This design was run with modified .lib files in place of the original ASAP7 PDK's. Gate delays, capacitances and power were changed (see the excerpt below), so these are not the results of the original ASAP7. The PDK's .lef, .gds and wire RC files are unchanged.

**config.mk**
```make
export PLATFORM = asap7
export DESIGN_NAME = dsa_stream_loader
export DESIGN_NICKNAME = d
export VERILOG_FILES = /design/src/rtl/dsa_stream_loader.sv
export SDC_FILE = /design/constraint.sdc
export NUM_CORES = 1
export LEC_CHECK = 0
export BC_NLDM_LIB_FILES = /design/modified/asap7sc7p5t_AO_RVT_FF_nldm_211120.lib /design/modified/asap7sc7p5t_INVBUF_RVT_FF_nldm_220122.lib /design/modified/asap7sc7p5t_OA_RVT_FF_nldm_211120.lib /design/modified/asap7sc7p5t_SIMPLE_RVT_FF_nldm_211120.lib /design/modified/asap7sc7p5t_SEQ_RVT_FF_nldm_220123.lib
export BUFFER_PORTS_ARGS = -buffer_cell BUFx2_ASAP7_75t_R
export CORE_MARGIN = 1.5
export CORE_UTILIZATION = 25
export CORNER = BC
export CTS_CLUSTER_SIZE = 8
export DETAILED_ROUTE_END_ITERATION = 16
export PLACE_DENSITY = 0.49
export SETUP_SLACK_MARGIN = 2.0
export SLEW_MARGIN = 20
export SYNTH_ARGS = -nofsm -noshare
export SYNTH_HDL_FRONTEND = slang
export SYNTH_SLANG_ARGS = --single-unit
```
**constraint.sdc**
```tcl
# times in ps, capacitances in fF
create_clock -name clk -period 415 [get_ports clk]
set_input_delay 20.75 -clock clk [delete_from_list [all_inputs] [get_ports clk]]
set_output_delay 20.75 -clock clk [all_outputs]
set_load 0.5 [all_outputs]
```
**src/rtl/dsa_stream_loader.sv**
```systemverilog
// Stream-to-DSA loader: packs bytes into words, writes the DSA window,
// starts the DSA and polls status. Optional poll timeout: DSA_LOADER_TIMEOUT_EN.
module dsa_stream_loader #(
    parameter int                    ADDR_WIDTH    = 16,
    parameter int                    LEN_WIDTH     = 18,
    parameter logic [ADDR_WIDTH-1:0] IN_WIN_BASE   = 16'h1000,
    parameter logic [ADDR_WIDTH-1:0] CTRL_ADDR     = 16'h0000,
    parameter logic [ADDR_WIDTH-1:0] STATUS_ADDR   = 16'h0001,
    parameter int                    DONE_BIT      = 1,
    parameter int                    POLL_GAP      = 4,
    parameter int                    TIMEOUT_POLLS = 1024
) (
    input  logic                  clk,
    input  logic                  reset,
    input  logic                  cfg_start,
    input  logic [LEN_WIDTH-1:0]  cfg_len,
    input  logic                  s_valid,
    input  logic [7:0]            s_data,
    output logic                  s_ready,
    output logic [ADDR_WIDTH-1:0] avm_address,
    output logic                  avm_read,
    output logic                  avm_write,
    output logic [3:0]            avm_byteenable,
    output logic [31:0]           avm_writedata,
    input  logic [31:0]           avm_readdata,
    input  logic                  avm_waitrequest,
    output logic                  busy,
    output logic                  done,
    output logic                  err
);

    localparam int GW = $clog2(POLL_GAP + 1);

    typedef enum logic [2:0] {
        IDLE,
        PACK,
        WR_DATA,
        WR_START,
        POLL_RD,
        POLL_WAIT,
        GAP,
        DONE
    } state_t;

    state_t                state;
    logic [LEN_WIDTH-1:0]  left;
    logic [1:0]            byte_idx;
    logic [ADDR_WIDTH-1:0] word_idx;
    logic [31:0]           pack;
    logic [GW-1:0]         gap_cnt;

    logic [31:0] next_pack;
    logic [3:0]  last_be;
    logic        take;
    logic        word_end;
    logic        unused_bits;

`ifdef DSA_LOADER_TIMEOUT_EN
    localparam int PW = $clog2(TIMEOUT_POLLS + 1);
    logic [PW-1:0] poll_cnt;
`else
    logic unused_tmo;
    assign unused_tmo = (TIMEOUT_POLLS == 0);
    assign err = 1'b0;
`endif

    assign unused_bits = ^avm_readdata;
    assign take        = s_valid && s_ready;
    assign word_end    = (byte_idx == 2'd3) || (left == LEN_WIDTH'(1));

    // Incoming byte lands in its little-endian lane of the word being built.
    always_comb begin
        next_pack = pack;
        last_be   = 4'b0001;
        case (byte_idx)
            2'd0: begin
                next_pack[7:0] = s_data;
                last_be        = 4'b0001;
            end
            2'd1: begin
                next_pack[15:8] = s_data;
                last_be         = 4'b0011;
            end
            2'd2: begin
                next_pack[23:16] = s_data;
                last_be          = 4'b0111;
            end
            default: begin
                next_pack[31:24] = s_data;
                last_be          = 4'b1111;
            end
        endcase
    end

    always_ff @(posedge clk) begin
        if (reset) begin
            state          <= IDLE;
            left           <= '0;
            byte_idx       <= '0;
            word_idx       <= '0;
            pack           <= '0;
            gap_cnt        <= '0;
            s_ready        <= 1'b0;
            avm_address    <= '0;
            avm_read       <= 1'b0;
            avm_write      <= 1'b0;
            avm_byteenable <= '0;
            avm_writedata  <= '0;
            busy           <= 1'b0;
            done           <= 1'b0;
`ifdef DSA_LOADER_TIMEOUT_EN
            poll_cnt       <= '0;
            err            <= 1'b0;
`endif
        end else begin
            done <= 1'b0;
            unique case (state)
                IDLE: begin
                    if (cfg_start) begin
                        left     <= cfg_len;
                        byte_idx <= '0;
                        word_idx <= '0;
                        pack     <= '0;
`ifdef DSA_LOADER_TIMEOUT_EN
                        poll_cnt <= '0;
                        err      <= 1'b0;
`endif
                        if (cfg_len == '0) begin
                            state <= DONE;
                            done  <= 1'b1;
                        end else begin
                            state   <= PACK;
                            busy    <= 1'b1;
                            s_ready <= 1'b1;
                        end
                    end
                end
                PACK: begin
                    if (take) begin
                        left <= left - LEN_WIDTH'(1);
                        if (word_end) begin
                            state          <= WR_DATA;
                            s_ready        <= 1'b0;
                            avm_write      <= 1'b1;
                            avm_address    <= IN_WIN_BASE + word_idx;
                            avm_writedata  <= next_pack;
                            avm_byteenable <= last_be;
                            byte_idx       <= '0;
                            pack           <= '0;
                        end else begin
                            pack     <= next_pack;
                            byte_idx <= byte_idx + 2'd1;
                        end
                    end
                end
                WR_DATA: begin
                    if (!avm_waitrequest) begin
                        word_idx <= word_idx + ADDR_WIDTH'(1);
                        if (left == '0) begin
                            // Start write follows back-to-back on the bus.
                            state          <= WR_START;
                            avm_address    <= CTRL_ADDR;
                            avm_writedata  <= 32'h1;
                            avm_byteenable <= 4'hF;
                        end else begin
                            state     <= PACK;
                            avm_write <= 1'b0;
                            s_ready   <= 1'b1;
                        end
                    end
                end
                WR_START: begin
                    if (!avm_waitrequest) begin
                        state          <= POLL_RD;
                        avm_write      <= 1'b0;
                        avm_read       <= 1'b1;
                        avm_address    <= STATUS_ADDR;
                        avm_writedata  <= '0;
                        avm_byteenable <= 4'hF;
                    end
                end
                POLL_RD: begin
                    if (!avm_waitrequest) begin
                        state    <= POLL_WAIT;
                        avm_read <= 1'b0;
`ifdef DSA_LOADER_TIMEOUT_EN
                        poll_cnt <= poll_cnt + PW'(1);
`endif
                    end
                end
                POLL_WAIT: begin
                    if (avm_readdata[DONE_BIT]) begin
                        state <= DONE;
                        done  <= 1'b1;
                        busy  <= 1'b0;
`ifdef DSA_LOADER_TIMEOUT_EN
                    end else if (poll_cnt >= PW'(TIMEOUT_POLLS)) begin
                        state <= DONE;
                        done  <= 1'b1;
                        busy  <= 1'b0;
                        err   <= 1'b1;
`endif
                    end else begin
                        state   <= GAP;
                        gap_cnt <= '0;
                    end
                end
                GAP: begin
                    if (gap_cnt == GW'(POLL_GAP - 1)) begin
                        state       <= POLL_RD;
                        avm_read    <= 1'b1;
                        avm_address <= STATUS_ADDR;
                    end else begin
                        gap_cnt <= gap_cnt + GW'(1);
                    end
                end
                DONE: begin
                    state <= IDLE;
                end
                default: begin
                    state <= IDLE;
                end
            endcase
        end
    end

endmodule

```
**asap7_excerpts/config.mk**
```make
# Excerpt of asap7/config.mk
# The design's config.mk overrides what is set with ?=.
export DONT_USE_CELLS          = *x1p*_ASAP7* *xp*_ASAP7*
export DONT_USE_CELLS          += SDF* ICG*
export PLACE_DENSITY ?= 0.60
export MIN_ROUTING_LAYER       ?= M2
export MIN_CLK_ROUTING_LAYER   ?= M4
export MAX_ROUTING_LAYER       ?= M7
```
**asap7_excerpts/tech.lef**
```lef
# Excerpt of asap7/lef/asap7_tech_1x_201209.lef
LAYER M2
  TYPE ROUTING ;
  DIRECTION HORIZONTAL ;
  WIDTH 0.018 ;
  PITCH 0.045 0.036 ;
END M2
LAYER M3
  TYPE ROUTING ;
  DIRECTION VERTICAL ;
  PITCH 0.036 ;
  WIDTH 0.018 ;
END M3
LAYER M4
  TYPE ROUTING ;
  DIRECTION HORIZONTAL ;
  PITCH 0.048 ;
  WIDTH 0.024 ;
END M4
LAYER M5
  TYPE ROUTING ;
  DIRECTION VERTICAL ;
  PITCH 0.048 ;
  WIDTH 0.024 ;
END M5
LAYER M6
  TYPE ROUTING ;
  DIRECTION HORIZONTAL ;
  PITCH 0.064 ;
  WIDTH 0.032 ;
END M6
LAYER M7
  TYPE ROUTING ;
  DIRECTION VERTICAL ;
  PITCH 0.064 ;
  WIDTH 0.032 ;
  TYPE ROUTING ;
  DIRECTION VERTICAL ;
END M7
# Excerpt of asap7/lef/asap7sc7p5t_28_R_1x_220121a.lef
SITE asap7sc7p5t
  CLASS CORE ;
  SIZE 0.054 BY 0.270 ;
END asap7sc7p5t
```
**asap7_excerpts/setRC.tcl**
```tcl
# Excerpt of asap7/setRC.tcl
# kohm/um and fF/um, for estimates until the routed wires are extracted.
set_layer_rc -layer M2 -resistance 4.62311E-02 -capacitance 1.84542E-01
set_layer_rc -layer M3 -resistance 3.63251E-02 -capacitance 1.53955E-01
set_layer_rc -layer M4 -resistance 2.03083E-02 -capacitance 1.89434E-01
set_layer_rc -layer M5 -resistance 1.93005E-02 -capacitance 1.71593E-01
set_layer_rc -layer M6 -resistance 1.18619E-02 -capacitance 1.76146E-01
set_layer_rc -layer M7 -resistance 1.25311E-02 -capacitance 1.47030E-01
set_wire_rc -signal -resistance 3.23151E-02 -capacitance 1.73323E-01
set_wire_rc -clock -resistance 5.13971E-02 -capacitance 1.44549E-01
```
**asap7_excerpts/modified/cells.lib**
```liberty
/* modified .lib (not the original values) */
/* Excerpt of the modified library that the flow read. Cells: for some kinds of gate, the type with
   the most total area after synthesis (run 1). Some cells of the worst setup path after synthesis
   (run 1) are included. Delay tables are given for some arcs of that path, cut to the rows and
   columns near its slews and loads. Where several tables fit an arc's edges, the slowest sets its
   delay; tables that set no delay on this path are left out. The other tables are samples, cut to
   their first index points. All files have the units and conditions of the first. Other cells,
   attributes and tables are omitted. */
/* /design/modified/asap7sc7p5t_AO_RVT_FF_nldm_211120.lib (modified) */
library (asap7sc7p5t_AO_RVT_FF_nldm_211120) {
  delay_model : table_lookup;
  capacitive_load_unit (1,ff);
  leakage_power_unit : "1pW";
  time_unit : "1ps";
  voltage_unit : "1V";
  nom_voltage : 0.77;
  lu_table_template (delay_template_7x7_x1) {
    variable_1 : input_net_transition;
    variable_2 : total_output_net_capacitance;
  }
  cell (AO21x1_ASAP7_75t_R) {
    area : 0.08748;
    leakage_power () {
      value : 68.0725;
    }
    pin (Y) {
      direction : output;
      function : "(A1 * A2) + (B)";
    }
    pin (A1) {
      direction : input;
      capacitance : 0.496006;
    }
    pin (A2) {
      direction : input;
      capacitance : 0.507338;
    }
    pin (B) {
      direction : input;
      capacitance : 0.50757;
    }
  }
  cell (AO21x2_ASAP7_75t_R) {
    area : 0.10206;
    pin (Y) {
      direction : output;
      function : "(A1 * A2) + (B)";
      timing () {
        related_pin : "B";
        timing_sense : positive_unate;
        timing_type : combinational;
        when : "(!A1 * !A2)";
        cell_rise (delay_template_7x7_x1) {
          index_1 ("5, 10, 20");
          index_2 ("1.44, 2.88");
          values ( \
            "11.2072, 13.2989", \
            "12.6584, 14.74", \
            "15.2022, 17.2729" \
          );
        }
      }
    }
    pin (A1) {
      direction : input;
      capacitance : 0.495708;
    }
    pin (A2) {
      direction : input;
      capacitance : 0.508446;
    }
    pin (B) {
      direction : input;
      capacitance : 0.508649;
    }
  }
}
/* /design/modified/asap7sc7p5t_INVBUF_RVT_FF_nldm_220122.lib (modified) */
library (asap7sc7p5t_INVBUF_RVT_FF_nldm_211120) {
  lu_table_template (delay_template_7x7_x1) {
    variable_1 : input_net_transition;
    variable_2 : total_output_net_capacitance;
  }
  cell (BUFx2_ASAP7_75t_R) {
    area : 0.0729;
    leakage_power () {
      value : 64.3642;
    }
    pin (Y) {
      direction : output;
      function : "A";
    }
    pin (A) {
      direction : input;
      capacitance : 0.484715;
    }
  }
  cell (BUFx4f_ASAP7_75t_R) {
    area : 0.11664;
    pin (Y) {
      direction : output;
      function : "A";
      timing () {
        related_pin : "A";
        timing_sense : positive_unate;
        timing_type : combinational;
        cell_rise (delay_template_7x7_x1) {
          index_1 ("10, 20, 40");
          index_2 ("5.76, 11.52");
          values ( \
            "23.6097, 29.6168", \
            "27.4699, 33.4506", \
            "32.7258, 38.8392" \
          );
        }
      }
    }
    pin (A) {
      direction : input;
      capacitance : 0.915558;
    }
  }
  cell (INVx1_ASAP7_75t_R) {
    area : 0.04374;
    leakage_power () {
      value : 34.8993;
    }
    pin (Y) {
      direction : output;
      function : "!A";
      timing () {
        related_pin : "A";
        timing_sense : negative_unate;
        timing_type : combinational;
        cell_rise (delay_template_7x7_x1) {
          index_1 ("5, 10");
          index_2 ("0.72, 1.44");
          values ( \
            "7.51617, 10.3741", \
            "9.65508, 12.8077" \
          );
        }
      }
    }
    pin (A) {
      direction : input;
      capacitance : 0.608507;
    }
  }
}
/* /design/modified/asap7sc7p5t_OA_RVT_FF_nldm_211120.lib (modified) */
library (asap7sc7p5t_OA_RVT_FF_nldm_211120) {
  lu_table_template (delay_template_7x7_x1) {
    variable_1 : input_net_transition;
    variable_2 : total_output_net_capacitance;
  }
  cell (OA211x2_ASAP7_75t_R) {
    area : 0.11664;
    leakage_power () {
      value : 125.252;
    }
    pin (Y) {
      direction : output;
      function : "(A1 * B * C) + (A2 * B * C)";
      timing () {
        related_pin : "A1";
        timing_sense : positive_unate;
        timing_type : combinational;
        cell_rise (delay_template_7x7_x1) {
          index_1 ("5, 10");
          index_2 ("1.44, 2.88, 5.76");
          values ( \
            "34.2654, 39.371, 47.8035", \
            "36.7783, 41.7145, 50.1875" \
          );
        }
      }
    }
    pin (A1) {
      direction : input;
      capacitance : 0.400463;
    }
    pin (A2) {
      direction : input;
      capacitance : 0.42211;
    }
    pin (B) {
      direction : input;
      capacitance : 0.323393;
    }
    pin (C) {
      direction : input;
      capacitance : 0.330973;
    }
  }
}
/* /design/modified/asap7sc7p5t_SIMPLE_RVT_FF_nldm_211120.lib (modified) */
library (asap7sc7p5t_SIMPLE_RVT_FF_nldm_250407) {
  lu_table_template (delay_template_7x7) {
    variable_1 : input_net_transition;
    variable_2 : total_output_net_capacitance;
  }
  power_lut_template (power_template_7x7) {
    variable_1 : input_transition_time;
    variable_2 : total_output_net_capacitance;
  }
  cell (AND3x1_ASAP7_75t_R) {
    area : 0.08748;
    cell_leakage_power : 45.1376;
    leakage_power () {
      value : 45.1376;
    }
    pin (Y) {
      direction : output;
      function : "(A * B * C)";
    }
    pin (A) {
      direction : input;
      capacitance : 0.489991;
    }
    pin (B) {
      direction : input;
      capacitance : 0.459335;
    }
    pin (C) {
      direction : input;
      capacitance : 0.484063;
    }
  }
  cell (AND5x2_ASAP7_75t_R) {
    area : 0.2916;
    pin (Y) {
      direction : output;
      function : "(A * B * C * D * E)";
      timing () {
        related_pin : "E";
        timing_sense : positive_unate;
        timing_type : combinational;
        cell_rise (delay_template_7x7) {
          index_1 ("20, 40, 80");
          index_2 ("5.76, 11.52");
          values ( \
            "62.2382, 77.1456", \
            "65.1283, 80.0637", \
            "68.5505, 83.682" \
          );
        }
      }
    }
    pin (A) {
      direction : input;
      capacitance : 0.814972;
    }
    pin (B) {
      direction : input;
      capacitance : 0.77895;
    }
    pin (C) {
      direction : input;
      capacitance : 0.802793;
    }
    pin (D) {
      direction : input;
      capacitance : 0.777818;
    }
    pin (E) {
      direction : input;
      capacitance : 0.769027;
    }
  }
  cell (NAND2x1_ASAP7_75t_R) {
    area : 0.08748;
    cell_leakage_power : 63.5298;
    leakage_power () {
      value : 63.5298;
    }
    pin (Y) {
      direction : output;
      function : "(!A) + (!B)";
      timing () {
        related_pin : "A";
        timing_sense : negative_unate;
        timing_type : combinational;
        cell_rise (delay_template_7x7) {
          index_1 ("5, 10");
          index_2 ("0.72, 1.44, 2.88");
          values ( \
            "12.6406, 15.9042, 22.2484", \
            "15.3122, 18.5954, 24.9827" \
          );
        }
      }
      internal_power () {
        related_pin : "B";
        rise_power (power_template_7x7) {
          index_1 ("5, 10, 20");
          index_2 ("0.72, 1.44");
          values ( \
            "0.222733, 0.243519", \
            "0.203146, 0.22118", \
            "0.196221, 0.20701" \
          );
        }
      }
    }
    pin (A) {
      direction : input;
      capacitance : 0.917133;
    }
    pin (B) {
      direction : input;
      capacitance : 0.918467;
    }
  }
  cell (NOR2x1_ASAP7_75t_R) {
    area : 0.08748;
    cell_leakage_power : 49.084;
    leakage_power () {
      value : 49.084;
    }
    pin (Y) {
      direction : output;
      function : "(!A * !B)";
      timing () {
        related_pin : "A";
        timing_sense : negative_unate;
        timing_type : combinational;
        cell_rise (delay_template_7x7) {
          index_1 ("5, 10");
          index_2 ("0.72, 1.44, 2.88");
          values ( \
            "8.3746, 10.7062, 15.2666", \
            "9.87886, 12.2849, 16.8681" \
          );
        }
      }
      internal_power () {
        related_pin : "B";
        rise_power (power_template_7x7) {
          index_1 ("5, 10, 20");
          index_2 ("0.72, 1.44, 2.88");
          values ( \
            "0.36715, 0.375634, 0.382459", \
            "0.357716, 0.364752, 0.374025", \
            "0.356049, 0.359619, 0.365533" \
          );
        }
      }
    }
    pin (A) {
      direction : input;
      capacitance : 0.762608;
    }
    pin (B) {
      direction : input;
      capacitance : 0.772933;
    }
  }
  cell (OR2x2_ASAP7_75t_R) {
    area : 0.08748;
    pin (Y) {
      direction : output;
      function : "(A) + (B)";
      timing () {
        related_pin : "B";
        timing_sense : positive_unate;
        timing_type : combinational;
        cell_rise (delay_template_7x7) {
          index_1 ("20, 40");
          index_2 ("1.44, 2.88, 5.76");
          values ( \
            "24.947, 28.2271, 34.0339", \
            "30.3565, 33.725, 39.6253" \
          );
        }
      }
    }
    pin (A) {
      direction : input;
      capacitance : 0.614307;
    }
    pin (B) {
      direction : input;
      capacitance : 0.612085;
    }
  }
  cell (OR3x1_ASAP7_75t_R) {
    area : 0.08748;
    cell_leakage_power : 61.8857;
    leakage_power () {
      value : 61.8857;
    }
    pin (Y) {
      direction : output;
      function : "(A) + (B) + (C)";
    }
    pin (A) {
      direction : input;
      capacitance : 0.699454;
    }
    pin (B) {
      direction : input;
      capacitance : 0.65611;
    }
    pin (C) {
      direction : input;
      capacitance : 0.691507;
    }
  }
  cell (TIELOx1_ASAP7_75t_R) {
    area : 0.04374;
    cell_leakage_power : 0.959251;
    leakage_power () {
      value : 0.959251;
    }
    pin (L) {
      direction : output;
      function : "0";
    }
  }
  cell (XNOR2x2_ASAP7_75t_R) {
    area : 0.16038;
    cell_leakage_power : 185.238;
    leakage_power () {
      value : 185.238;
    }
    pin (Y) {
      direction : output;
      function : "(A * B) + (!A * !B)";
      timing () {
        related_pin : "A";
        timing_sense : non_unate;
        timing_type : combinational;
        cell_rise (delay_template_7x7) {
          index_1 ("5, 10");
          index_2 ("1.44, 2.88");
          values ( \
            "35.4574, 39.3346", \
            "37.4331, 41.3196" \
          );
        }
      }
    }
    pin (A) {
      direction : input;
      capacitance : 1.13635;
    }
    pin (B) {
      direction : input;
      capacitance : 1.06506;
    }
  }
}
/* /design/modified/asap7sc7p5t_SEQ_RVT_FF_nldm_220123.lib (modified) */
library (asap7sc7p5t_SEQ_RVT_FF_nldm_220123) {
  lu_table_template (delay_template_7x7) {
    variable_1 : input_net_transition;
    variable_2 : total_output_net_capacitance;
  }
  power_lut_template (passive_power_template_7x1) {
    variable_1 : input_transition_time;
  }
  cell (DFFHQNx1_ASAP7_75t_R) {
    area : 0.2916;
    leakage_power () {
      value : 161.247;
    }
    pin (QN) {
      direction : output;
      function : "IQN";
      timing () {
        related_pin : "CLK";
        timing_sense : non_unate;
        timing_type : rising_edge;
        cell_rise (delay_template_7x7) {
          index_1 ("5, 10");
          index_2 ("2.88, 5.76");
          values ( \
            "65.0753, 79.0237", \
            "67.4305, 81.4102" \
          );
        }
      }
    }
    pin (CLK) {
      direction : input;
      capacitance : 0.428048;
      internal_power () {
        when : "(!D * !QN)";
        fall_power (passive_power_template_7x1) {
          index_1 ("5, 10, 20");
          values ( \
            "0.649645, 0.644401, 0.639734" \
          );
        }
      }
    }
    pin (D) {
      direction : input;
      capacitance : 0.509507;
    }
    ff (IQN,IQNN) {
      clocked_on : "CLK";
      next_state : "!D";
    }
  }
}
```
# results with the modified .lib
After elaboration in Yosys (flattened, before gate mapping)
Index checks and enable logic that the tools add are counted.
{"block": "word_totals", "mem_count": 0, "ram_bits": 0, "romBits": 0, "register_bits": 131, "in_bits": 63, "latch_bits": 0, "elab_cells": 143}
{"block": "op_classes", "add_sub_neg": 5, "eq_ne": 25, "mux": 74, "bitwise": 0, "magnitude_cmp": 0, "multipliers": 0, "n_reduce_logical": 25, "shifts": 0, "div": 0}
{"operator": "32-bit 2-to-1 mux", "n": 8}
{"operator": "16-bit 2-to-1 mux", "n": 8}
{"operator": "32-bit one-hot mux with 3 select lines", "n": 1}
{"operator": "16-bit one-hot mux with 4 select lines", "n": 1}
{"operator": "32-bit one-hot mux with 2 select lines", "n": 1}
{"operator": "18-bit zero test", "n": 2}
{"operator": "18-bit 2-to-1 mux", "n": 2}
{"operator": "18-bit one-hot mux with 2 select lines", "n": 1}
{"operator": "8-bit 2-to-1 mux", "n": 4}
{"operator": "16-bit one-hot mux with 2 select lines", "n": 1}
{"operator": "3-bit 2-to-1 mux", "n": 10}
{"operator": "2-bit inequality test, second input constant", "n": 13}
{"operator": "3-bit one-hot mux with 8 select lines", "n": 1}
{"operator": "4-bit one-hot mux with 3 select lines", "n": 2}
{"operator": "7-bit AND reduction", "n": 3}
{"operator": "4-bit 2-to-1 mux", "n": 5}
{"operator": "18-bit by 1-bit equality test with 1-bit output, second input constant", "n": 1}
{"operator": "1-bit 2-to-1 mux", "n": 18}
{"operator": "18-bit by 1-bit subtractor with 18-bit output, second input constant", "n": 1}
{"operator": "13-bit by 16-bit adder with 16-bit output, first input constant", "n": 1}
{"operator": "16-bit by 1-bit adder with 16-bit output, second input constant", "n": 1}
{"operator": "3-bit equality test, second input constant", "n": 4}
{"operator": "6-bit AND reduction", "n": 2}
{"operator": "3-bit by 2-bit equality test with 1-bit output, second input constant", "n": 3}
{"operator": "20 further kinds", "n": 35}

Depth between registers and ports, before layout
Gate-level depths: netlist (run 1).
{"block": "logic_depth", "depth_word": 6, "mapped_depth": 10, "depth_no_buf": 6}

Least setup slack after synthesis (run 1)
OpenSTA, ideal clock, no wires.
{"block": "synth_timing", "path_type": "reg2reg", "from": "register left[0]", "to": "register avm_address[14]", "arrival_time_ps": 343.9, "n_path_buf": 2, "synth_period_minus_slack_ps": 366.8, "path_slack_ps": 48.2, "path_stages_with_launch": 9, "setup_ps": 22.9, "cell_sequence": "DFFHQNx1 AND4x2 AND5x2 OR2x2 AND4x1 BUFx3 BUFx4f AND4x1 AO21x2"}
{"block": "synth_via", "elab_chain_len": 4, "word_cells_on_any_way": 6, "classes_between": "eq/ne: 3; reduce/logical: 3"}
{"element": "start: declaration", "line_no": "46", "rtl": "logic [LEN_WIDTH-1:0] left;"}
{"element": "start signal: assignment", "line_no": "120", "rtl": "left <= cfg_len;"}
{"element": "start signal: assignment", "line_no": "140", "rtl": "left <= left - LEN_WIDTH'(1);"}
{"element": "18-bit by 1-bit equality test with 1-bit output", "line_no": "69", "rtl": "assign word_end = (byte_idx == 2'd3) || (left == LEN_WIDTH'(1));"}
{"element": "1-bit logical OR", "line_no": "69"}
{"element": "2-bit inequality test (no line)"}
{"element": "7-bit AND reduction (no line) *"}
{"element": "end signal: assignment", "line_no": "145", "rtl": "avm_address <= IN_WIN_BASE + word_idx;"}
{"element": "end: declaration", "line_no": "20", "rtl": "output logic [ADDR_WIDTH-1:0] avm_address,"}
Mark *: on every way between the ends. The rest lies on a longest branch, timed or not.
A chain may end at the register's enable or synchronous reset.

Worst setup path after layout (run 1)
{"block": "layout_timing", "from": "register left[0]", "to": "register avm_address[1]"}
Same word-level chain as after synthesis.

Cells and area after synthesis (run 1), for the excerpt's cell types
{"cell_type": "DFFHQNx1", "n": 131, "total_area_um2": 38.200}
{"cell_type": "NAND2x1", "n": 76, "total_area_um2": 6.648}
{"cell_type": "NOR2x1", "n": 59, "total_area_um2": 5.161}
{"cell_type": "BUFx2", "n": 70, "total_area_um2": 5.103}
{"cell_type": "AO21x1", "n": 54, "total_area_um2": 4.724}
{"cell_type": "OA211x2", "n": 39, "total_area_um2": 4.549}
{"cell_type": "OR3x1", "n": 48, "total_area_um2": 4.199}
{"cell_type": "INVx1", "n": 95, "total_area_um2": 4.155}
{"cell_type": "AND3x1", "n": 29, "total_area_um2": 2.537}
{"cell_type": "OR2x2", "n": 8, "total_area_um2": 0.700}
{"cell_type": "XNOR2x2", "n": 3, "total_area_um2": 0.481}
{"cell_type": "AND5x2", "n": 1, "total_area_um2": 0.292}
{"cell_type": "BUFx4f", "n": 1, "total_area_um2": 0.117}
{"cell_type": "AO21x2", "n": 1, "total_area_um2": 0.102}
{"cell_type": "TIELOx1", "n": 1, "total_area_um2": 0.044}
{"cell_type": "other types (25)", "n": 189, "total_area_um2": 22.424}
{"cell_type": "total", "n": 805, "total_area_um2": 99.436}

Slew, load and delay along the worst setup path after synthesis (run 1)
OpenSTA, ideal clock, no wires.
{"block": "synth_path_start", "path_type": "reg2reg", "launch_clk_at_ps": 0.0}
{"cell_type": "DFFHQNx1", "pins": "CLK -> QN", "edge_in_out": "rise -> rise", "input_transition_ps": 0.0, "output_load_fF": 3.38, "arc_delay_ps": 65.1}
{"cell_type": "AND4x2", "pins": "A -> Y", "edge_in_out": "rise -> rise", "input_transition_ps": 43.9, "output_load_fF": 3.96, "arc_delay_ps": 63.1}
{"cell_type": "AND5x2", "pins": "E -> Y", "edge_in_out": "rise -> rise", "input_transition_ps": 33.4, "output_load_fF": 2.18, "arc_delay_ps": 54.9}
{"cell_type": "OR2x2", "pins": "B -> Y", "edge_in_out": "rise -> rise", "input_transition_ps": 23.9, "output_load_fF": 0.46, "arc_delay_ps": 23.8}
{"cell_type": "AND4x1", "pins": "C -> Y", "edge_in_out": "rise -> rise", "input_transition_ps": 7.7, "output_load_fF": 0.58, "arc_delay_ps": 34.6}
{"cell_type": "BUFx3", "pins": "A -> Y", "edge_in_out": "rise -> rise", "input_transition_ps": 15.9, "output_load_fF": 4.72, "arc_delay_ps": 26.6}
{"cell_type": "BUFx4f", "pins": "A -> Y", "edge_in_out": "rise -> rise", "input_transition_ps": 18.7, "output_load_fF": 6.37, "arc_delay_ps": 27.6}
{"cell_type": "AND4x1", "pins": "A -> Y", "edge_in_out": "rise -> rise", "input_transition_ps": 18.9, "output_load_fF": 0.50, "arc_delay_ps": 35.5}
{"cell_type": "AO21x2", "pins": "B -> Y", "edge_in_out": "rise -> rise", "input_transition_ps": 15.5, "output_load_fF": 0.51, "arc_delay_ps": 12.7}
{"block": "synth_capture", "arrival_time_ps": 343.9, "required_time_ps": 392.1, "path_slack_ps": 48.2}

# results with the modified .lib
==> results of run 1 <==
[worst max path at each step]
stage	from	to	cells past startpoint
final	left[0]$_SDFFE_PP0P_	avm_address[1]$_SDFFE_PP0P_	6
after global routing	left[5]$_SDFFE_PP0P_	avm_writedata[11]$_SDFFE_PP0P_	6
after CTS	left[0]$_SDFFE_PP0P_	avm_address[7]$_SDFFE_PP0P_	6
after detailed placement	left[0]$_SDFFE_PP0P_	avm_address[7]$_SDFFE_PP0P_	6
after global placement	left[0]$_SDFFE_PP0P_	avm_address[4]$_SDFFE_PP0P_	6
after floorplan	left[0]$_SDFFE_PP0P_	avm_address[14]$_SDFFE_PP0P_	8
[layout by cell type (no fill, tap or decap), types with 6 or more instances in the layout]
cell | netlist | routed
NAND2x1 | 76 | 76
BUFx2 | 70 | 157
INVx1 | 95 | 95
AO32x1 | 6 | 6
OR3x1 | 48 | 48
OAI22x1 | 15 | 15
AND3x1 | 29 | 29
AND2x2 | 23 | 23
OA21x2 | 37 | 37
AND4x1 | 7 | 7
AO21x1 | 54 | 54
AO221x1 | 7 | 7
OA211x2 | 39 | 39
AOI21x1 | 14 | 14
BUFx10 | 0 | 16
OR2x2 | 8 | 8
BUFx3 | 4 | 18
NOR2x1 | 59 | 59
OR4x1 | 12 | 12
OAI21x1 | 16 | 16
DFFHQNx1 | 131 | 131
AOI211x1 | 10 | 10
[timing repair]
item | CTS | global route
setup buffers | 0 | 0
endpoints found under the hold margin | 60 | 0
resized for setup | 0 | 0
hold buffers | 69 | 0
[worst min-delay path, stage by stage]
cell	delay [ps]
BUFx2	15
BUFx2	19
BUFx2	20
AOI21x1	7
OA22x2	21
NOR2x1	8
[cell families (layout without fill, tap and decap cells)]
family                    after synthesis  in the layout  share of synthesized area
other                                   1              1                   0.000440
and+or+nand+nor                       278            278                      0.255
buffers and inverters                 176            304                      0.105
DFF                                   131            131                      0.384
xor gates and xnor gates                6              6                    0.00968
AOI/OAI and AO/OA                     213            213                      0.245
[state kept, by name, summed over array words and instances, names as in the netlist]
| name | flops |
|---|---|
| left | 18 |
| avm_writedata | 32 |
| byte_idx | 2 |
| gap_cnt | 3 |
| avm_byteenable | 4 |
| avm_write | 1 |
| pack | 32 |
| avm_read | 1 |
| busy | 1 |
| avm_address | 16 |
| s_ready | 1 |
| state | 3 |
| done | 1 |
| word_idx | 16 |
[final cells by class]
cell class	count	area share
Clock buffer	21	0.0400
Tap cell	146	0.0367
Timing Repair Buffer	176	0.113
Tie cell	1	0.000377
Clock inverter	11	0.00778
Inverter	96	0.0363
Multi-Input combinational cell	497	0.437
Sequential cell	131	0.329
[power breakdown]
group,internal (mW),switching [mW]
combinational,0.366,0.502
clock,0.276,0.192
sequential,0.594,0.0710
total,1.24,0.764
[layer usage]
layer | track usage | wire, µm | vias up
M1 | - | - | 2948
M2 | 0.131 | 1080 | 3971
M3 | 0.104 | 1090 | 248
M4 | 0.0146 | 116 | 67
M5 | 0.0151 | 61 | 0
M6 | 0 | 0 | 0
M7 | 0 | 0 | -
[metrics by stage]
step	cells	total power, mW	setup WS (ps)
6_report	1079	2.00	24.6
3_3_place_gp	978	1.54	29.1
2_1_floorplan	805	1.43	48.2
5_1_grt	1079	2.10	5.94
4_1_cts	1079	2.02	22.5
3_5_place_dp	978	1.54	27.0
[cells in the mapped netlist, drive strengths merged, types with 5 or more instances]
master	instances	area [µm²]
DFFHQN	131	38.2
INV	96	4.21
BUF	80	6.27
NAND2	76	6.65
NOR2	59	5.16
AO21	55	4.83
OR3	50	4.40
OA211	39	4.55
OA21	37	3.78
AND3	29	2.54
AND2	23	2.01
OAI21	16	1.87
OAI22	15	2.19
AOI21	14	1.63
OR4	12	1.22
AOI211	10	1.75
AND4	9	0.948
OR2	8	0.700
AO221	7	1.02
AO32	6	0.700
AND5	5	0.758
==> summary.txt, run 1 <==
Routing
  – Routed Antenna Nets: 0
  – Starting DRT DRC Count: roughly 130
  – Vias: just over 7000
  – DRC violation count after routing: 0
  – Pre-antenna DRT Iters: 3
  – Via density: 6.70
  – Wirelength, routed: ~2300 µm
  – WL/cell: around 2.2 µm

Clock tree
  – CTS tree: built
  – Clock buffer depth: 2
  – Clock Latency Late Sink: ~89 ps
  – Root Driver: BUFx4
  – CTS clock-pin slew for the worst setup and hold paths: 16 ps
  – TritonCTS buffer count: 17
  – CTS Sinks: 131
  – H-tree Lvls: 4

Critical path
  – Largest delay share family, worst path: simple AND/OR/NAND/NOR gates
  – Reg2Reg Depth: 6
  – Setup crit end kind: flip-flop
  – CP max stage cell: OR4x1
  – Setup CP Type: reg -> reg
  – Reg2reg end: avm_address[1]$_SDFFE_PP0P_
  – CP peak stage delay: 81 ps
  – Critical Path RT: ~480 ps
  – Critical R2R Launch: left[0]$_SDFFE_PP0P_
  – Crit Path Max Fanout: 16
  – Worst setup SP type: flip-flop
  – R2R setup slack: 25 ps
  – CP cell instances: AND4x2 -> AND5x2 -> NOR2x1 -> OR4x1 -> OR3x1 -> NAND2x1
  – Crit path arrival time: 460 ps
  – WP buf/inv: 0

Synthesis
  – Sequential share of the synthesized area: 0.384
  – Synth cell types: 40
  – Synthesized area: 99.4 µm²
  – Async set or reset register ratio after synthesis: 0
  – #FFs+latches synth: 131
  – Syn. warnings: 1
  – Post-synth net total: 868
  – Mean Syn Cell Area: 0.124 µm²
  – Predominant post-synthesis flop cell: DFFHQNx1
  – Gate Count Post-Synth: just over 800

Pwr
  – PwrDens: 17200 nW/µm²
  – P_leak: 65.8 nW
  – Maximum vdd drop: roughly 4.1 mV

Timing
  – Worst rel slew slack: 0.476
  – Crit share post-route: 0.941
  – Worst Max-Slew Pin Slew: 168 ps
  – Max Clock Freq: ~2600 MHz
  – Final Slew Violations: 0
  – Setup_tns: 0 ps
  – Final Skew: ~5.5 ps
  – Tmin final: 390 ps
  – RSZ-0062 raised after global routing: false
  – Final setup fails: 0
  – Fin Hold WS: just under 4 ps
  – Final Hold Fails: 0

Finish
  – Area grow syn2layout: 16.8%
  – Fraction of layout instances using a drive strength above 1: 0.356
  – Register area: 38.2 µm²
  – NumNets Final: 983
  – Core Util, Final: 0.296
  – Multi-input gate area: approximately 51 µm²
  – Fillers: 1889
  – Ant. Diodes: 0
  – Post-route cell area: about 120 µm²

Place
  – RePlAce Congestion: 0.525
  – Placed Instance Area: around 110 µm²
  – Number of port buffers: 88
  – Post-DP HPWL: 1670 µm

Floorplan
  – Total die area: 526 µm²
  – Starting Density: 0.253
  – Core outline area: 393 µm²
  – Height of the die: ~23 µm
  – Row count: 73
  – Die Width: 22.9 µm
  – Top Ports: 121

GRT
  – Grt ovf: 0
  – Largest net degree at the start of global routing: 38
  – Total GRT Usage: 0.0542
  – Global-route wire length before repair: ~3700 µm
  – Vias in the first global route: about 7000

Min path
  – Hold path depth: 6
  – Hold crit path type: in -> reg
  – Hold Path Sink: left[1]$_SDFFE_PP0P_
  – Hold path start: cfg_len[1]

Job
  – Maxcap violations: 0

Status
  – Status: completed
Note: power is estimated with default switching activity, not from simulation.
==> run 2: changes to the inputs <==
- CORE_UTILIZATION: 25 -> 40
- PLACE_DENSITY: 0.49 -> 0.66
# results with the modified .lib
==> run 2 against run 1 <==
Combinational power barely moved. Largest power group unchanged. Wire length shrank 12%. Clock power is 7.9% lower. Cell area shrank 1.0%. Largest cell class unchanged. First-iteration DRC count up 70%. Critical endpoint is now avm_writedata[9]$_SDFFE_PP0P_. Register-to-register slack barely moved. Core utilization increased by 18 points.
==> summary.txt, run 2 (synthesis results as in run 1) <==
Critical path
  – Crit path arrival time: 457 ps (was 460 ps)
  – Worst setup SP type: flip-flop (unchanged)
  – Crit Path Max Fanout: 14 (was 16)
  – CP peak stage delay: 72 ps (was 81 ps)
  – Setup CP Type: reg -> reg (unchanged)
  – CP max stage cell: DFFHQNx1 (was OR4x1)
  – CP cell instances: AND4x2 -> AND5x1 -> AO21x1 -> NAND2x1 -> OR3x2 -> OAI22x1 (was AND4x2 -> AND5x2 -> NOR2x1 -> OR4x1 -> OR3x1 -> NAND2x1)
  – Critical Path RT: 483 ps (was 485 ps)
  – Setup crit end kind: flip-flop (unchanged)

Floorplan
  – Starting Density: 0.411 (was 0.253)
  – Total die area: 352 µm² (was 526 µm²)
  – Height of the die: 18.8 µm (was 22.9 µm)
  – Die Width: 18.8 µm (was 22.9 µm)
  – Core outline area: 242 µm² (was 393 µm²)
  – Top Ports: 121 (unchanged)
  – Row count: 57 (was 73)

Routing
  – DR top layer: M5 (unchanged)
  – DRT M2 WL: 912 µm (was 1080 µm)
  – M4 wire length: 161 µm (was 116 µm)
  – Routed wl M3: 941 µm (was 1090 µm)
  – Starting DRT DRC Count: 218 (was 128)
  – Routed Antenna Nets: 0 (unchanged)
  – Pre-antenna DRT Iters: 4 (was 3)
  – DRC violation count after routing: 0 (unchanged)
  – WL/cell: 1.98 µm (was 2.17 µm)
  – Via density: 6.96 (was 6.70)
  – Vias: 7292 (was 7234)
  – Wirelength, routed: 2070 µm (was 2340 µm)

GRT
  – Global-route wire length before repair: 3320 µm (was 3680 µm)
  – Largest net degree at the start of global routing: 34 (was 38)
  – Grt ovf: 0 (unchanged)
  – Vias in the first global route: 6723 (was 6827)
  – Total GRT Usage: 0.0724 (was 0.0542)

Finish
  – Area grow syn2layout: 15.6% (was 16.8%)
  – Commonest non-fill, non-tap cells in the layout: BUFx2, DFFHQNx1, INVx1, NAND2x1, NOR2x1 (unchanged)
  – Fraction of layout instances using a drive strength above 1: 0.356 (unchanged)
  – Commonest non-fill, non-tap cell in the layout: BUFx2 (unchanged)
  – Post-route cell area: 115 µm² (was 116 µm²)
  – Ant. Diodes: 0 (unchanged)
  – Largest registers: avm_writedata (32), pack (32), left (18) (unchanged)
  – Fillers: 1230 (was 1889)
  – NumNets Final: 983 (unchanged)

Timing
  – Setup_tns: 0 ps (unchanged)
  – Crit share post-route: 0.938 (was 0.941)
  – Final Skew: 5.39 ps (was 5.46 ps)
  – Worst Max-Slew Pin Slew: 159 ps (was 168 ps)
  – Worst rel slew slack: 0.502 (was 0.476)
  – Tmin final: 389 ps (was 390 ps)
  – Max Clock Freq: 2570 MHz (was 2560 MHz)
  – Final Slew Violations: 0 (unchanged)
  – Final WS setup: 25.5 ps (was 24.6 ps)
  – Final Hold Fails: 0 (unchanged)
  – Final setup fails: 0 (unchanged)
  – Fin Hold WS: 2.51 ps (was 3.97 ps)
  – RSZ-0062 raised after global routing: false (unchanged)

Place
  – RePlAce Congestion: 0.542 (was 0.525)
  – Placement Setup Slack: 37.9 ps (was 27.0 ps)
  – Number of port buffers: 88 (unchanged)
  – Placed Instance Area: 105 µm² (was 106 µm²)
  – Post-DP HPWL: 1440 µm (was 1670 µm)

Status
  – Status: completed (unchanged)

Min path
  – Hold crit path type: in -> reg (unchanged)

Job
  – Maxcap violations: 0 (unchanged)

Pwr
  – P_leak: 65.5 nW (was 65.8 nW)
  – PwrDens: 17000 nW/µm² (was 17200 nW/µm²)
  – Design Power: 1.96 mW (was 2.00 mW)
  – Maximum vdd drop: 5.15 mV (was 4.11 mV)

Clock tree
  – H-tree Lvls: 4 (unchanged)
  – CTS clock-pin slew for the worst setup and hold paths: 17 ps (was 16 ps)
  – CTS Sinks: 131 (unchanged)
  – CTS tree: built (unchanged)
  – Clock buffer depth: 2 (unchanged)
  – Root Driver: BUFx4 (unchanged)
  – Clock Latency Late Sink: 89 ps (about the same)
  – TritonCTS buffer count: 17 (unchanged)
  – Number of setup buffers added after CTS: 0 (unchanged)
[run 2: changes by cell type in the layout (fill, tap and decap cells not counted)]
cell,previous run,this run
BUFx16f,4,2
BUFx2,157,155
BUFx3,18,20
CKINVDCx5p33,0,1
INVx2,3,4
INVx4,3,5
INVx5,3,1
[run 2: per-layer routing]
metal / track usage / vias to the layer above
M7: 0 / -
M4: 0.0211 / 62
M1: - / 2948
M2: 0.179 / 3931
M3: 0.134 / 351
M6: 0 / 0
M5: 0.0199 / 0
[run 2: metrics by stage]
| step | utilization | instances |
|---|---|---|
| 2_1_floorplan | - | 805 |
| 3_3_place_gp | 0.433 | 948 |
| 3_5_place_dp | 0.433 | 948 |
| 4_1_cts | 0.475 | 1047 |
| 5_1_grt | 0.475 | 1047 |
| 6_report | 0.475 | 1047 |
[run 2: what timing repair did]
item                                   CTS  global route
hold buffers                            67             0
gates resized for setup                  0             0
endpoints found under the hold margin   60             0
[run 2: final cells by class]
type	count	area [µm²]	area share
multi-input cells	497	50.7	0.441
flip-flops and latches	131	38.2	0.332
repair buffers	176	13.2	0.115
inverters	96	4.21	0.0367
clock buffers	19	4.01	0.0349
well taps	114	3.32	0.0289
clock inverters	13	1.25	0.0109
tie cells	1	0.0437	0.000381
[run 2: path summary, 6_finish.rpt]
kind | cells past startpoint | slack [ps] | from | end
max reg2reg | 6 | 26 | left[5]$_SDFFE_PP0P_ | avm_writedata[9]$_SDFFE_PP0P_
min | 6 | 3 | cfg_len[1] | left[1]$_SDFFE_PP0P_
max | 6 | 26 | left[5]$_SDFFE_PP0P_ | avm_writedata[9]$_SDFFE_PP0P_
min reg2reg | 1 | 50 | gap_cnt[2]$_SDFFE_PP0P_ | gap_cnt[2]$_SDFFE_PP0P_
[run 2: power by group]
part	switching [mW]	internal [mW]	total, mW
clock network	0.189	0.242	0.431
registers	0.0644	0.594	0.658
logic	0.504	0.365	0.868
[run 2: critical path, delay by kind of cell (launching register included)]
kind / cells / cell delay, ps
flops: 1 / 72
simple gates: 4 / 225
compound gates: 2 / 64
